--- config.mk ---
export PLATFORM = ihp-sg13g2
export DESIGN_NAME = player_action_fsm
export DESIGN_NICKNAME = d
export VERILOG_FILES = /design/src/rtl/game_pkg.sv /design/src/rtl/edge_latch.sv /design/src/rtl/player_action_fsm.sv
export SDC_FILE = /design/constraint.sdc
export NUM_CORES = 1
export LEC_CHECK = 0
export BUFFER_PORTS_ARGS = -buffer_cell sg13g2_buf_4
export CORE_UTILIZATION = 30
export DETAILED_ROUTE_END_ITERATION = 8
export PLACE_DENSITY = 0.52
export SLEW_MARGIN = 20
export SYNTH_ARGS = -nofsm -noshare
export SYNTH_HDL_FRONTEND = slang
export SYNTH_SLANG_ARGS = --single-unit
--- constraint.sdc ---
create_clock -name clock -period 2.41 [get_ports clock]
set_input_delay 0.482 -clock clock [delete_from_list [all_inputs] [get_ports clock]]
set_output_delay 0.482 -clock clock [all_outputs]
set_load 0.1 [all_outputs]
--- src/rtl/game_pkg.sv ---
`default_nettype none
// ============================================================================
//  Module   : game_pkg
//  Purpose  : Shared action-state encodings and default frame counts for the
//             player action state machine and its helpers.
//  Ports    : none (package)
//  Revision : 1.0 - initial release
// ============================================================================
package game_pkg;

    localparam int unsigned c_STATE_W = 3;

    // Action-state encodings. Code 7 is unused and falls back to IDLE.
    localparam logic [c_STATE_W-1:0] c_ST_IDLE     = 3'd0;
    localparam logic [c_STATE_W-1:0] c_ST_WALK     = 3'd1;
    localparam logic [c_STATE_W-1:0] c_ST_BLOCK    = 3'd2;
    localparam logic [c_STATE_W-1:0] c_ST_WINDUP   = 3'd3;
    localparam logic [c_STATE_W-1:0] c_ST_ACTIVE   = 3'd4;
    localparam logic [c_STATE_W-1:0] c_ST_RECOVERY = 3'd5;
    localparam logic [c_STATE_W-1:0] c_ST_HITSTUN  = 3'd6;

    // Default frame counts; each must be >= 1 and < 2**CNT_W.
    localparam int unsigned c_WINDUP_FRAMES_DEF   = 4;
    localparam int unsigned c_ACTIVE_FRAMES_DEF   = 3;
    localparam int unsigned c_RECOVERY_FRAMES_DEF = 6;
    localparam int unsigned c_HITSTUN_FRAMES_DEF  = 10;
    localparam int unsigned c_CNT_W_DEF           = 4;

endpackage : game_pkg
`default_nettype wire

--- src/rtl/edge_latch.sv ---
`default_nettype none
// ============================================================================
//  Module   : edge_latch
//  Purpose  : Event detector plus a pending flag that holds the event until
//             the next frame tick. RISING_EDGE=1 turns a level input into a
//             0->1 edge event; RISING_EDGE=0 treats the input as a pulse.
//  Ports    : clk        - system clock
//             rst        - synchronous active-high reset
//             i_level    - button level or one-cycle pulse input
//             i_tick     - frame strobe; clears the pending flag
//             o_pend_now - pending flag OR an event arriving this cycle, so
//                          an event coincident with the tick is still seen
//  Revision : 1.0 - initial release
// ============================================================================
module edge_latch #(
    parameter bit RISING_EDGE = 1'b1
) (
    input  logic clk,
    input  logic rst,
    input  logic i_level,
    input  logic i_tick,
    output logic o_pend_now
);

    logic w_event;
    logic r_pend;

    generate
        if (RISING_EDGE) begin : g_rising
            logic r_prev;
            logic r_armed;

            // r_prev is forced to 0 in reset; r_armed suppresses the first
            // post-reset cycle so a button already held at reset release is
            // not mistaken for a fresh press.
            always_ff @(posedge clk) begin
                if (rst) begin
                    r_prev  <= 1'b0;
                    r_armed <= 1'b0;
                end else begin
                    r_prev  <= i_level;
                    r_armed <= 1'b1;
                end
            end

            assign w_event = i_level & ~r_prev & r_armed;
        end else begin : g_level
            assign w_event = i_level;
        end
    endgenerate

    // Every tick consumes the flag, whether or not the FSM acted on it.
    always_ff @(posedge clk) begin
        if (rst) begin
            r_pend <= 1'b0;
        end else if (i_tick) begin
            r_pend <= 1'b0;
        end else if (w_event) begin
            r_pend <= 1'b1;
        end
    end

    assign o_pend_now = r_pend | w_event;

endmodule : edge_latch
`default_nettype wire

--- src/rtl/player_action_fsm.sv ---
`default_nettype none
// ============================================================================
//  Module   : player_action_fsm
//  Purpose  : Fighting-game player action state machine. Button presses and
//             opponent hits are latched between frame ticks and acted on at
//             the tick; attack and hitstun phases are timed in frames.
//  Ports    : clock         - system clock
//             reset         - synchronous active-high reset
//             frame_tick    - one-cycle game-frame strobe
//             btn_left/right/attack/block - debounced button levels
//             hit_in        - one-cycle pulse, opponent hitbox overlap
//             state         - current action state (see game_pkg)
//             move_dir      - {left,right} walk request, 00 outside WALK
//             hitbox_active - high while in ACTIVE
//             attack_start  - one-cycle pulse on WINDUP entry
//             busy          - WINDUP, ACTIVE, RECOVERY or HITSTUN
//  Revision : 1.0 - initial release
// ============================================================================
module player_action_fsm
    import game_pkg::*;
#(
    parameter int unsigned WINDUP_FRAMES   = c_WINDUP_FRAMES_DEF,
    parameter int unsigned ACTIVE_FRAMES   = c_ACTIVE_FRAMES_DEF,
    parameter int unsigned RECOVERY_FRAMES = c_RECOVERY_FRAMES_DEF,
    parameter int unsigned HITSTUN_FRAMES  = c_HITSTUN_FRAMES_DEF,
    parameter int unsigned CNT_W           = c_CNT_W_DEF
) (
    input  logic       clock,
    input  logic       reset,
    input  logic       frame_tick,
    input  logic       btn_left,
    input  logic       btn_right,
    input  logic       btn_attack,
    input  logic       btn_block,
    input  logic       hit_in,
    output logic [2:0] state,
    output logic [1:0] move_dir,
    output logic       hitbox_active,
    output logic       attack_start,
    output logic       busy
);

    // Counter load values: a state lasting N frames loads N-1 and leaves
    // on the tick that finds the counter at 0.
    localparam logic [CNT_W-1:0] c_WINDUP_LOAD   = CNT_W'(WINDUP_FRAMES - 1);
    localparam logic [CNT_W-1:0] c_ACTIVE_LOAD   = CNT_W'(ACTIVE_FRAMES - 1);
    localparam logic [CNT_W-1:0] c_RECOVERY_LOAD = CNT_W'(RECOVERY_FRAMES - 1);
    localparam logic [CNT_W-1:0] c_HITSTUN_LOAD  = CNT_W'(HITSTUN_FRAMES - 1);
    localparam logic [CNT_W-1:0] c_CNT_ONE       = CNT_W'(1);

    logic [c_STATE_W-1:0] r_state, w_state_nxt;
    logic [CNT_W-1:0]     r_cnt, w_cnt_nxt;
    logic [1:0]           r_move_dir, w_move_dir_nxt;
    logic                 r_attack_start, w_attack_start_nxt;
    logic                 w_atk;
    logic                 w_hit;

    edge_latch #(.RISING_EDGE(1'b1)) u_attack_latch (
        .clk        (clock),
        .rst        (reset),
        .i_level    (btn_attack),
        .i_tick     (frame_tick),
        .o_pend_now (w_atk)
    );

    edge_latch #(.RISING_EDGE(1'b0)) u_hit_latch (
        .clk        (clock),
        .rst        (reset),
        .i_level    (hit_in),
        .i_tick     (frame_tick),
        .o_pend_now (w_hit)
    );

    always_comb begin
        w_state_nxt        = r_state;
        w_cnt_nxt          = r_cnt;
        w_move_dir_nxt     = r_move_dir;
        w_attack_start_nxt = 1'b0;

        if (frame_tick) begin
            w_move_dir_nxt = 2'b00;
            case (r_state)
                c_ST_IDLE, c_ST_WALK, c_ST_BLOCK: begin
                    w_cnt_nxt = '0;
                    // A hit while blocking is simply ignored.
                    if (w_hit && (r_state != c_ST_BLOCK)) begin
                        w_state_nxt = c_ST_HITSTUN;
                        w_cnt_nxt   = c_HITSTUN_LOAD;
                    end else if (w_atk) begin
                        w_state_nxt        = c_ST_WINDUP;
                        w_cnt_nxt          = c_WINDUP_LOAD;
                        w_attack_start_nxt = 1'b1;
                    end else if (btn_block) begin
                        w_state_nxt = c_ST_BLOCK;
                    end else if (btn_left ^ btn_right) begin
                        w_state_nxt    = c_ST_WALK;
                        w_move_dir_nxt = {btn_left, btn_right};
                    end else begin
                        w_state_nxt = c_ST_IDLE;
                    end
                end

                // Attack presses are dropped here; only a hit interrupts.
                c_ST_WINDUP, c_ST_ACTIVE, c_ST_RECOVERY: begin
                    if (w_hit) begin
                        w_state_nxt = c_ST_HITSTUN;
                        w_cnt_nxt   = c_HITSTUN_LOAD;
                    end else if (r_cnt == '0) begin
                        case (r_state)
                            c_ST_WINDUP: begin
                                w_state_nxt = c_ST_ACTIVE;
                                w_cnt_nxt   = c_ACTIVE_LOAD;
                            end
                            c_ST_ACTIVE: begin
                                w_state_nxt = c_ST_RECOVERY;
                                w_cnt_nxt   = c_RECOVERY_LOAD;
                            end
                            default: begin
                                w_state_nxt = c_ST_IDLE;
                                w_cnt_nxt   = '0;
                            end
                        endcase
                    end else begin
                        w_cnt_nxt = r_cnt - c_CNT_ONE;
                    end
                end

                // A fresh hit restarts the full hitstun period.
                c_ST_HITSTUN: begin
                    if (w_hit) begin
                        w_cnt_nxt = c_HITSTUN_LOAD;
                    end else if (r_cnt == '0) begin
                        w_state_nxt = c_ST_IDLE;
                    end else begin
                        w_cnt_nxt = r_cnt - c_CNT_ONE;
                    end
                end

                default: begin
                    w_state_nxt = c_ST_IDLE;
                    w_cnt_nxt   = '0;
                end
            endcase
        end
    end

    always_ff @(posedge clock) begin
        if (reset) begin
            r_state        <= c_ST_IDLE;
            r_cnt          <= '0;
            r_move_dir     <= 2'b00;
            r_attack_start <= 1'b0;
        end else begin
            r_state        <= w_state_nxt;
            r_cnt          <= w_cnt_nxt;
            r_move_dir     <= w_move_dir_nxt;
            r_attack_start <= w_attack_start_nxt;
        end
    end

    assign state         = r_state;
    assign move_dir      = r_move_dir;
    assign attack_start  = r_attack_start;
    assign hitbox_active = (r_state == c_ST_ACTIVE);
    assign busy          = (r_state == c_ST_WINDUP)   || (r_state == c_ST_ACTIVE) ||
                           (r_state == c_ST_RECOVERY) || (r_state == c_ST_HITSTUN);

endmodule : player_action_fsm
`default_nettype wire

; ---- Word-level counts from Yosys, hierarchy flattened
; Cells that the tools add are included.
[totals]
reg_bits = 14
out_inout_bits = 8
[classes]
n_addsub = 1
eq_ne = 11
mux = 25
bitwise = 8
n_reduce_logical = 12
[op_table]
columns = operator, count
row1 = 2-to-1 mux 4 bit, 5
row2 = 2-to-1 mux 2 bit, 8
row3 = 2-to-1 mux 3 bit, 5
row4 = case mux 3 bit (2 select lines), 2
row5 = case mux 4 bit (3 select lines), 1
row6 = equality test 3 bit (second input constant), 3
row7 = case mux 3 bit (3 select lines), 1
row8 = equality test 3 x 2 -> 1 bit (second input constant), 2
row9 = inequality test 3 bit (second input constant), 2
row10 = OR reduction 3 bit, 2
row11 = zero test 4 bit, 1
row12 = inequality test 2 bit (second input constant), 2
row13 = AND reduction 4 bit, 1
row14 = OR reduction 4 bit, 1
row15 = subtractor 4 x 1 -> 4 bit (second input constant), 1
row16 = equality test 3 x 1 -> 1 bit (second input constant), 1
row17 = zero test 3 bit, 1
row18 = logical OR 1 bit, 3
row19 = 2-to-1 mux 1 bit, 3
row20 = inequality test 3 x 2 -> 1 bit (second input constant), 1
row21 = NOT 1 bit, 3
row22 = bitwise AND 1 bit, 2
row23 = bitwise OR 1 bit, 2
row24 = AND reduction 2 bit, 1
row25 = other kinds (3), 3

; ---- Depth between registers and ports, before layout
; Gate-level depths: netlist of run 1.
[depth]
word_depth = 7
mapped_depth = 6
mapped_depth_nobuf = 5

; ---- Modules after synthesis
; From an unflattened synthesis of run 1, not the netlist that was laid out.
[hier_totals]
cells_unflattened = 117
area_unflattened_um2 = 1651.1
[modules_own_cells]
columns = module, instances, cells_each, area_each_um2, seq_area_each_um2
row1 = player_action_fsm, 1, 101, 1357.1, 489.9
row2 = edge_latch (u_attack_latch), 1, 11, 212.3, 147.0
row3 = edge_latch (u_hit_latch), 1, 5, 81.6, 49.0

; ---- Least setup slack after synthesis of run 1
; No wires, ideal clock.
[synth_timing]
kind = register -> register
start = reg r_state[1] (netlist: state[1])
end = reg r_cnt[0]
arrival_ps = 1781
t_required_ps = 2267
path_slack_ps = 486
path_stages_with_launch = 6
path_cell_list = dfrbpq_1 buf_1 buf_1 nor2_1 a221oi_1 a221oi_1
[synth_via]
elab_chain_len = 5
word_cells_on_any_way = 18
classes_between = eq/ne: 8 / mux: 5 / reduce/logical: 5
[synth_rtl]
columns = item, line
row1 = from (decl), player_action_fsm.sv:51  ; logic [c_STATE_W-1:0] r_state, w_state_nxt;
row2 = from (signal assigned), player_action_fsm.sv:149  ; r_state <= c_ST_IDLE;
row3 = from (signal assigned), player_action_fsm.sv:154  ; r_state <= w_state_nxt;
row4 = equality test 3 bit (*), n/a
row5 = net hitbox_active, player_action_fsm.sv:38  ; output logic hitbox_active,
row6 = case mux 3 bit (2 select lines), player_action_fsm.sv:109  ; case (r_state)
row7 = 2-to-1 mux 4 bit, player_action_fsm.sv:108  ; end else if (r_cnt == '0) begin
row8 = 2-to-1 mux 4 bit, player_action_fsm.sv:105  ; if (w_hit) begin
row9 = case mux 4 bit (3 select lines) (*), player_action_fsm.sv:82  ; case (r_state)
row10 = to (signal assigned), player_action_fsm.sv:155  ; r_cnt <= w_cnt_nxt;
row11 = to (decl), player_action_fsm.sv:52  ; logic [CNT_W-1:0] r_cnt, w_cnt_nxt;
; Mark *: on every way through the listed nets, which the timed path passes. The rest lies on a longest branch.
; A chain may end at the register's enable or synchronous reset.

; ---- Worst setup path in the final report of run 1
[layout_timing]
start = reg r_state[2] (netlist: state[2])
end = out busy
[layout_via]
elab_chain_len = 4
word_cells_on_any_way = 7
classes_between = eq/ne: 4 / reduce/logical: 3
[layout_rtl]
columns = item, line
row1 = equality test 3 x 2 -> 1 bit / equality test 3 bit (equally long branches), player_action_fsm.sv:165  ; assign busy = (r_state == c_ST_WINDUP) || (r_state == c_ST_ACTIVE) ||
row2 = logical OR 1 bit (2 in series), player_action_fsm.sv:165
row3 = logical OR 1 bit (*), player_action_fsm.sv:166  ; (r_state == c_ST_RECOVERY) || (r_state == c_ST_HITSTUN);
row4 = to (decl), player_action_fsm.sv:40  ; output logic busy
; Mark *: on every way between the ends. The rest lies on a longest branch, timed or not.

==> metrics.md, run 1 <==
| Metric | Value |
|---|---|
| Worst VDD drop | `between 4 and 5 mV` |
| Grt Metal3 use | `between 7 and 8%` |
| Top FF cell, synth | `dfrbpq_1` |
| Vias | `1035` |
| Die W | `112 µm` |
| Final Cycle Share | `63.5%` |
| Post-place instance area | `between 0.002 and 0.0025 mm²` |
| Chip height | `around 110 µm` |
| Clock Tree Buf Depth | `2` |
| Worst slew margin | `approximately 86%` |
| Max capacitance violation total | `0` |
| Yosys reg bits | `14` |
| Post-route clock skew | `~0.0075 ns` |
| RSZ-0062 raised after global routing | `false` |
| Fmax | `between 0.6 and 0.7 GHz` |
| Cts hold-fix bufs | `0` |
| Vias in the first global route | `between 1000 and 1500` |
| Reg2Reg Capture Point | `r_cnt[0]` |
| Routed Antenna Nets | `0` |
| Setup violators final | `0` |
| R2R Path Start | `state[2]` |
| Slew Viols, Final | `0` |
| Area Overhead vs Synth | `19.7%` |
| Die area | `0.0126 mm²` |
| Setup CP Type | `reg -> out` |
| Warnings from Yosys | `1` |
| Worst-skew pair later-pin latency | `roughly 0.18 ns` |
| Mapped Area | `about 0.0018 mm²` |
| Initial Util | `a little under a third` |
| First-pass GRT wire length | `between 6 and 7 mm` |
| Total GRT Usage | `between 4 and 5%` |
| Most area-consuming cells after synthesis | `dfrbpq_1 (38%), a221oi_1 (5.7%), o21ai_1 (5.6%)` |
| Clock share of power | `approximately 17%` |
| Final Cell Area | `around 0.0022 mm²` |
| CTS sink cnt | `14` |
| Post-synthesis cell type count | `25` |
| CP required | `1.93 ns` |
| Worst Hold End | `move_dir[1]` |
| Routability cong. | `roughly 0.5` |
| Num tapcells | `0` |
| Routed length per placed instance | `between 20 and 25 µm` |
| PnR Total Power | `around 0.59 mW` |
| Nets | `175` |
| Number of I/O port buffers | `15` |
| CP max stage delay | `~0.24 ns` |
| Initial DRT Pass Iterations | `4` |
| P per Cell Area | `about 280 mW/mm²` |
| Total negative slack | `0 ns` |
| Seq/Total Area, Yosys | `roughly two fifths` |
| Most frequent cell after synthesis | `dfrbpq_1` |
| Reg power frac | `between 50% and 60%` |
| Grt Metal2 use | `11.4%` |
| Ranking of synthesized cells by instance count | `dfrbpq_1 (14), nand2_1 (12), o21ai_1 (11)` |
| HP Start | `move_dir[1]` |
| TritonCTS clock tree | `built` |
| Status | `finished, final reports clean` |
| R2R depth | `7` |
| Largest net degree at the start of global routing | `9` |
| CTS root buf | `buf_4` |
| Internal Power | `~0.43 mW` |
| Psw | `between 0.15 and 0.2 mW` |
| Worst Hold Depth | `2` |
| Ratio of cells with drive above 1 in the final layout | `between 10% and 20%` |
| Logic pwr share | `26.0%` |
| CP max-delay cell | `dfrbpq_1` |
| Syn Inst Count | `about 130` |
| Gr ovfl total | `0` |
| Global-route Metal4 utilization | `0.154%` |
| GR peak layer | `Metal2` |
| Switch share | `between 20% and 30%` |
| Core area | `~0.0058 mm²` |
| Maximum fanout along the worst path | `8` |
| Clk slew on worst S/H paths | `approximately 0.06 ns` |
| Worst EP arrival | `~1.1 ns` |
| Drt total wl | `around 3.9 mm` |
| Critical path launch point type | `flip-flop` |
| Hold crit path type | `reg -> reg` |
| CP delay by family, top | `buffers and inverters` |
| ANT cells | `0` |
| Num ports | `16` |
| H-tree depth | `1` |
| Crit path buffers/inverters | `3` |
| Post-CTS sizing | `0` |
| Fin crit period | `approximately 1.5 ns` |
| Post-CTS setup buffer count | `0` |
| Post-synth top area share | `a little under two fifths` |
| DP HPWL | `about 3.1 mm` |
| DRC | `0` |
| Top cell type by total area after synthesis | `dfrbpq_1` |
| Crit. End Element | `primary output` |
| Antenna violations before repair | `0` |
| Max-fanout violation count | `0` |
| Initial drt markers | `approximately 110` |
| Row count | `20` |
| CTS Buf Count | `3` |
| Lkg Pwr | `234 nW` |
| Final Hold Violating Endpoints | `0` |
| CP Cell Sequence | `buf_1 > inv_1 > a21oi_1 > nand2b_1 > buf_4` |
| Avg Inst Size Synth | `approximately 13 µm²` |
| Number of vias per cell | `between 6 and 7` |
| Least-Margin Pin Slew | `approximately 0.36 ns` |
| FF-to-FF setup slack | `approximately 0.93 ns` |
## how the worst max path moves through the flow
stage                  start        to  slack [ns]  cells after the start
floorplan           state[1]  r_cnt[0]        0.49                      5
CTS                 state[2]      busy        0.88                      5
global route        state[2]      busy        0.78                      5
finish              state[2]      busy        0.88                      5
detailed placement    hit_in  r_cnt[0]        0.93                      7
global placement      hit_in  r_cnt[0]        0.95                      7
## flip-flops by register name, summed over array words and instances, names as in the netlist
signal,count
attack_start,1
u_hit_latch.r_pend,1
move_dir,2
u_attack_latch.g_rising.r_prev,1
r_cnt,4
u_attack_latch.r_pend,1
state,3
u_attack_latch.g_rising.r_armed,1
## through the flow
step,hold WS [ns],utilization (%),setup WS [ns],std cells
6_report,0.342,37.0,0.880,165
5_1_grt,0.377,37.0,0.782,165
4_1_cts,0.348,37.0,0.878,165
3_5_place_dp,0.335,36.3,0.929,162
3_3_place_gp,0.329,36.3,0.954,162
2_1_floorplan,0.315,-,0.486,147
## worst min-delay path: stages, from the launching register on
cell	delay, ns
dfrbpq_1	0.19
a22oi_1	0.09
nor2_1	0.04
## layer usage
layer | part of all wire [%] | vias to the layer above | wire length (µm)
Metal3 | 45 | 35 | 1740
Metal5 | 0 | - | 0
Metal4 | 4.0 | 0 | 156
Metal2 | 51 | 462 | 1980
Metal1 | - | 538 | -
## layout by cell type, fill, tap and decap left out, drive strengths merged, types with 7 or more instances in the layout
master,n
a21oi,10
o21ai,11
nand2,12
nor2,9
nand3,7
dfrbpq,14
buf,26
nor2b,7
a22oi,7
a221oi,7
tiehi,14
nor3,7
inv,10
## logic make-up after synthesis
group	synth area share, %
buf+inv	6.36
other cells	0.404
compound gates	21.9
xor+xnor	2.42
flops	38.2
simple gates	30.7
## power groups by stage
stage	logic, mW	registers (mW)	clock network [mW]
global placement	0.154	0.344	0
global route	0.168	0.341	0.111
finish	0.154	0.340	0.0983
floorplan	0.0952	0.358	0
CTS	0.153	0.339	0.103
detailed placement	0.153	0.344	0
## final cells by class
class	count	area [µm²]
multi-input cells	101	989
fillers	397	3660
repair buffers	23	276
clock buffers	3	43.5
flip-flops and latches	14	686
inverters	10	54.4
tie cells	14	102
(Power assumes the default switching activity.)
==> inputs of run 2 (changes only) <==
Settings changed: PLACE_DENSITY 0.52 to 0.54.
Clock period 2.41 ns to 1.4 ns, I/O delays scaled along.
==> metrics.md, run 2 (synthesis gave the netlist of run 1 again) <==
| Metric | Value |
|---|---|
| Status | `finished, final reports clean` |
| Antenna violations before repair | `0` |
| Vias | `approximately 1100` |
| Num ports | `16` |
| Slew Viols, Final | `0` |
| FF-to-FF setup slack | `about 0.23 ns` |
| Post-CTS setup buffer count | `0` |
| R2R depth | `5` |
| Max-fanout violation count | `0` |
| Worst slew margin | `around nine tenths` |
| Post-route clock skew | `roughly 0.0045 ns` |
| Fill cells | `382` |
| Worst setup path start | `state[2]` |
| Initial drt markers | `just under 90` |
| ANT cells | `0` |
| Setup CP Type | `reg -> out` |
| Number of vias per cell | `6.24` |
| CTS sink cnt | `14` |
| CP required | `approximately 1.1 ns` |
| Die area | `0.0126 mm²` |
| Register area | `just under 700 µm²` |
| Nets | `around 180` |
| Gr ovfl total | `0` |
| Final Cycle Share | `roughly nine tenths` |
| Worst hold margin | `0.250 ns` |
| Core area | `between 0.005 and 0.006 mm²` |
| Setup violators final | `0` |
| Critical Path End | `busy` |
| P per Cell Area | `roughly 470 mW/mm²` |
| Area Overhead vs Synth | `22.5%` |
| Clk slew on worst S/H paths | `approximately 0.050 ns` |
| Multi-input gate area | `around 1000 µm²` |
| CP Cell Sequence | `buf_1 > inv_1 > a21oi_1 > nand2b_1 > buf_4` |
| CP max stage delay | `0.22 ns` |
| Maximum fanout along the worst path | `6` |
| Post-route setup slack | `around 0.12 ns` |
| Final Util | `about 38%` |
| Die W | `112 µm` |
| Max capacitance violation total | `0` |
| Final Hold Violating Endpoints | `0` |
| R2R Path Start | `r_cnt[0]` |
| Num tapcells | `0` |
| Cts hold-fix bufs | `0` |
| Fmax | `just under 0.8 GHz` |
| Worst-skew pair later-pin latency | `0.18 ns` |
| Number of I/O port buffers | `15` |
| Largest Register | `r_cnt` |
| TritonCTS clock tree | `built` |
| Initial Util | `30.9%` |
| Ratio of cells with drive above 1 in the final layout | `around 15%` |
| CTS root buf | `buf_4` |
| Routed Antenna Nets | `0` |
| Row count | `20` |
| Clock Tree Buf Depth | `2` |
| RSZ-0062 raised after global routing | `false` |
| Worst slack, placed | `~0.19 ns` |
| Worst EP arrival | `1.00 ns` |
| DRC | `0` |
| Lkg Pwr | `between 200 and 250 nW` |
| Hold crit path type | `in -> reg` |
| Chip height | `approximately 110 µm` |
| Least-Margin Pin Slew | `roughly 0.29 ns` |
| Critical path launch point type | `flip-flop` |
| H-tree depth | `1` |
| Vias in the first global route | `between 1000 and 1500` |
| Total GRT Usage | `roughly 4.6%` |
| Routed length per placed instance | `between 20 and 25 µm` |
| First-pass GRT wire length | `between 6 and 7 mm` |
| Crit. End Element | `primary output` |
| Commonest non-fill, non-tap cell in the layout | `buf_4` |
| Initial DRT Pass Iterations | `4` |
| Drt total wl | `between 3 and 4 mm` |
| Most frequent cells in the layout | `buf_4 (18), tiehi (14), buf_1 (13)` |
| Largest net degree at the start of global routing | `9` |
| Routability cong. | `~0.49` |
| Max reg flops | `4` |
| Fin crit period | `1.28 ns` |
| Worst VDD drop | `between 10 and 15 mV` |
| DP HPWL | `around 3.2 mm` |
| PnR Total Power | `around 1.0 mW` |
| CP max-delay cell | `dfrbpq_2` |
| CTS Buf Count | `3` |
| Reg2Reg Capture Point | `r_cnt[1]` |
-- run 2: repair_timing --
action	in CTS	in global routing
gates resized for setup	0	2
setup endpoints to repair	0	2
endpoints found under the hold margin	0	0
-- run 2: final cells by class --
cell class	instances	share of cell area (%)
Inverter	10	2.56
Multi-Input combinational cell	101	45.3
Tie cell	14	4.62
Timing Repair Buffer	27	13.8
Clock buffer	4	2.31
Sequential cell	14	31.4
-- run 2: layer usage --
layer   wire length, µm  vias up  global-route usage (%)  part of all wire, %
Metal1                -      547                       -                    -
Metal2             1990      495                    11.6                   52
Metal3             1810       18                    7.28                   47
Metal4               59        0                       0                  1.5
Metal5                0        -                       0                    0
-- run 2: critical path, delay by kind of cell (launching register included) --
| family | cells | cell delay, ns |
|---|---|---|
| simple gates | 1 | 0.09 |
| compound gates | 1 | 0.08 |
| flops | 1 | 0.22 |
| buf+inv | 3 | 0.43 |
-- run 2: metrics by stage --
step           instance area (µm²)  setup TNS, ns  std cells
4_1_cts                       2200              0        170
2_1_floorplan                 1940      -0.000802        147
6_report                      2200              0        170
3_5_place_dp                  2140              0        166
3_3_place_gp                  2140              0        166
5_1_grt                       2200              0        170
-- run 2: power breakdown --
group          switching (mW)  internal [mW]
combinational           0.181         0.0953
clock                  0.0861         0.0872
sequential             0.0181          0.568
-- run 2: how the worst min path moves through the flow --
| stage | from | to | slack [ns] | depth (start not counted) |
|---|---|---|---|---|
| after CTS | btn_attack | u_attack_latch.g_rising.r_prev | 0.24 | 2 |
| after floorplan | r_cnt[2] | r_cnt[2] | 0.31 | 2 |
| final | btn_attack | u_attack_latch.g_rising.r_prev | 0.25 | 2 |
| after global placement | move_dir[0] | move_dir[0] | 0.32 | 2 |
| after detailed placement | move_dir[0] | move_dir[0] | 0.33 | 2 |
| after global routing | btn_attack | u_attack_latch.g_rising.r_prev | 0.24 | 2 |
==> inputs of run 3 (changes only) <==
Settings changed: CELL_PAD_IN_SITES_DETAIL_PLACEMENT from default to 1, CELL_PAD_IN_SITES_GLOBAL_PLACEMENT from default to 2, CORE_ASPECT_RATIO from default to 0.75, PLACE_DENSITY 0.54 to default, PLACE_DENSITY_LB_ADDON from default to 0.1.
==> metrics.md, run 3 (synthesis gave the netlist of run 1 again) <==
| Metric | Value |
|---|---|
| Drt total wl | `about 4.3 mm` |
| Worst slack, placed | `between 0.15 and 0.2 ns` |
| Number of I/O port buffers | `15` |
| Die W | `between 100 and 150 µm` |
| Total GRT Usage | `about 5%` |
| Final non-filler cell total | `172` |
| Max reg flops | `4` |
| R2R depth | `8` |
| Register area | `691 µm²` |
| Fin crit period | `1.33 ns` |
| Initial drt markers | `between 90 and 100` |
| RSZ-0062 raised after global routing | `false` |
| Initial Util | `a little under a third` |
| Max-fanout violation count | `0` |
| Worst Hold End | `u_attack_latch.g_rising.r_prev` |
| Most frequent cells in the layout | `buf_4 (18), tiehi (14), buf_1 (14)` |
| Routed length per placed instance | `25.2 µm` |
| Multi-input gate area | `around 990 µm²` |
| Routed Antenna Nets | `0` |
| Num ports | `16` |
| Reg2Reg Capture Point | `r_cnt[0]` |
| Vias | `1053` |
| Status | `finished, final reports clean` |
| Worst VDD drop | `~2.3 mV` |
| Clock Tree Buf Depth | `2` |
| Area Overhead vs Synth | `23.1%` |
| Worst slew margin | `between 80% and 90%` |
| Commonest non-fill, non-tap cell in the layout | `buf_4` |
| CP required | `about 1.1 ns` |
| Gr ovfl total | `0` |
| Cts hold-fix bufs | `0` |
| HP Start | `btn_attack` |
| H-tree depth | `1` |
| Maximum fanout along the worst path | `6` |
| Setup violators final | `0` |
| Chip height | `~100 µm` |
| Vias in the first global route | `~1100` |
| Setup CP Type | `reg -> out` |
| Post-route clock skew | `approximately 0.0077 ns` |
| Fill cells | `429` |
| Clk slew on worst S/H paths | `0.06 ns` |
| Final Hold Violating Endpoints | `0` |
| Worst-skew pair later-pin latency | `between 0.15 and 0.2 ns` |
| Post-route setup slack | `between 0.06 and 0.07 ns` |
| Max capacitance violation total | `0` |
| CTS Buf Count | `3` |
| First-pass GRT wire length | `a little over 7 mm` |
| Total negative slack | `0 ns` |
| Lkg Pwr | `approximately 210 nW` |
| Crit. End Element | `primary output` |
| Ratio of cells with drive above 1 in the final layout | `14.5%` |
| Critical path launch point type | `flip-flop` |
| Num tapcells | `0` |
| Worst EP arrival | `1.05 ns` |
| Worst hold margin | `~0.25 ns` |
| DP HPWL | `roughly 3.4 mm` |
| Post-CTS sizing | `0` |
| P per Cell Area | `around 480 mW/mm²` |
| Hold crit path type | `in -> reg` |
| Worst Hold Depth | `2` |
| Least-Margin Pin Slew | `0.308 ns` |
| CTS sink cnt | `14` |
| Initial DRT Pass Iterations | `4` |
| Die area | `0.0127 mm²` |
| CTS root buf | `buf_4` |
| R2R Path Start | `r_cnt[1]` |
| Nets | `181` |
| FF-to-FF setup slack | `around 0.18 ns` |
| Final Cycle Share | `95.2%` |
| Post-CTS setup buffer count | `0` |
| Number of vias per cell | `6.12` |
| Post-Place Cells | `166` |
| Largest Register | `r_cnt` |
| Largest net degree at the start of global routing | `9` |
| Routability cong. | `roughly 0.45` |
| DRC | `0` |
| Core area | `approximately 0.0057 mm²` |
| TritonCTS clock tree | `built` |
| Slew Viols, Final | `0` |
| Antenna violations before repair | `0` |
| Row count | `17` |
| Fmax | `around 0.75 GHz` |
| ANT cells | `0` |
## run 3: cell count changes in the layout (fill, tap and decap cells not counted), sizes merged
cell | before | now
buf | 31 | 33
## run 3: per-layer routing
layer   routed length [µm]  vias up  GRT usage (%)
Metal3                2140       11           8.33
Metal1                   -      551              -
Metal5                   0        -              0
Metal2                2130      491           11.8
Metal4                  66        0          0.148
## run 3: power by group
| part | switching, mW | total [mW] | internal [mW] |
|---|---|---|---|
| combinational | 0.188 | 0.286 | 0.0986 |
| sequential | 0.0158 | 0.583 | 0.567 |
| clock | 0.0965 | 0.184 | 0.0875 |
## run 3: area by class of cell
type	count	share of cell area, %
multi-input combinational	101	44.9
tie	14	4.59
inverter	10	2.46
timing repair buffer	29	14.5
clock buffer	4	2.30
sequential	14	31.3
## run 3: how the worst max path moves through the flow
stage / startpoint / end / slack (ns) / depth (start not counted)
2_1_floorplan: state[2] / r_cnt[0] / -0.0008 / 5
3_3_place_gp: btn_attack / r_cnt[1] / 0.13 / 6
3_5_place_dp: btn_attack / r_cnt[1] / 0.15 / 6
4_1_cts: state[0] / busy / 0.09 / 4
5_1_grt: state[0] / busy / 0.006 / 4
6_report: state[0] / busy / 0.07 / 4
## run 3: metrics by stage
stage               util [%]  total power, mW  instance area [µm²]
global route            38.8             1.11                 2210
global placement        37.6            0.873                 2140
CTS                     38.5             1.05                 2200
detailed placement      37.6            0.870                 2140
floorplan                  -            0.796                 1940
finish                  38.8             1.05                 2210
## run 3: critical path, stage by stage, from the launching register on
cell      delay, ns
dfrbpq_2       0.22
nor2b_1        0.27
nand2_1        0.14
nand2b_1       0.07
buf_4          0.17
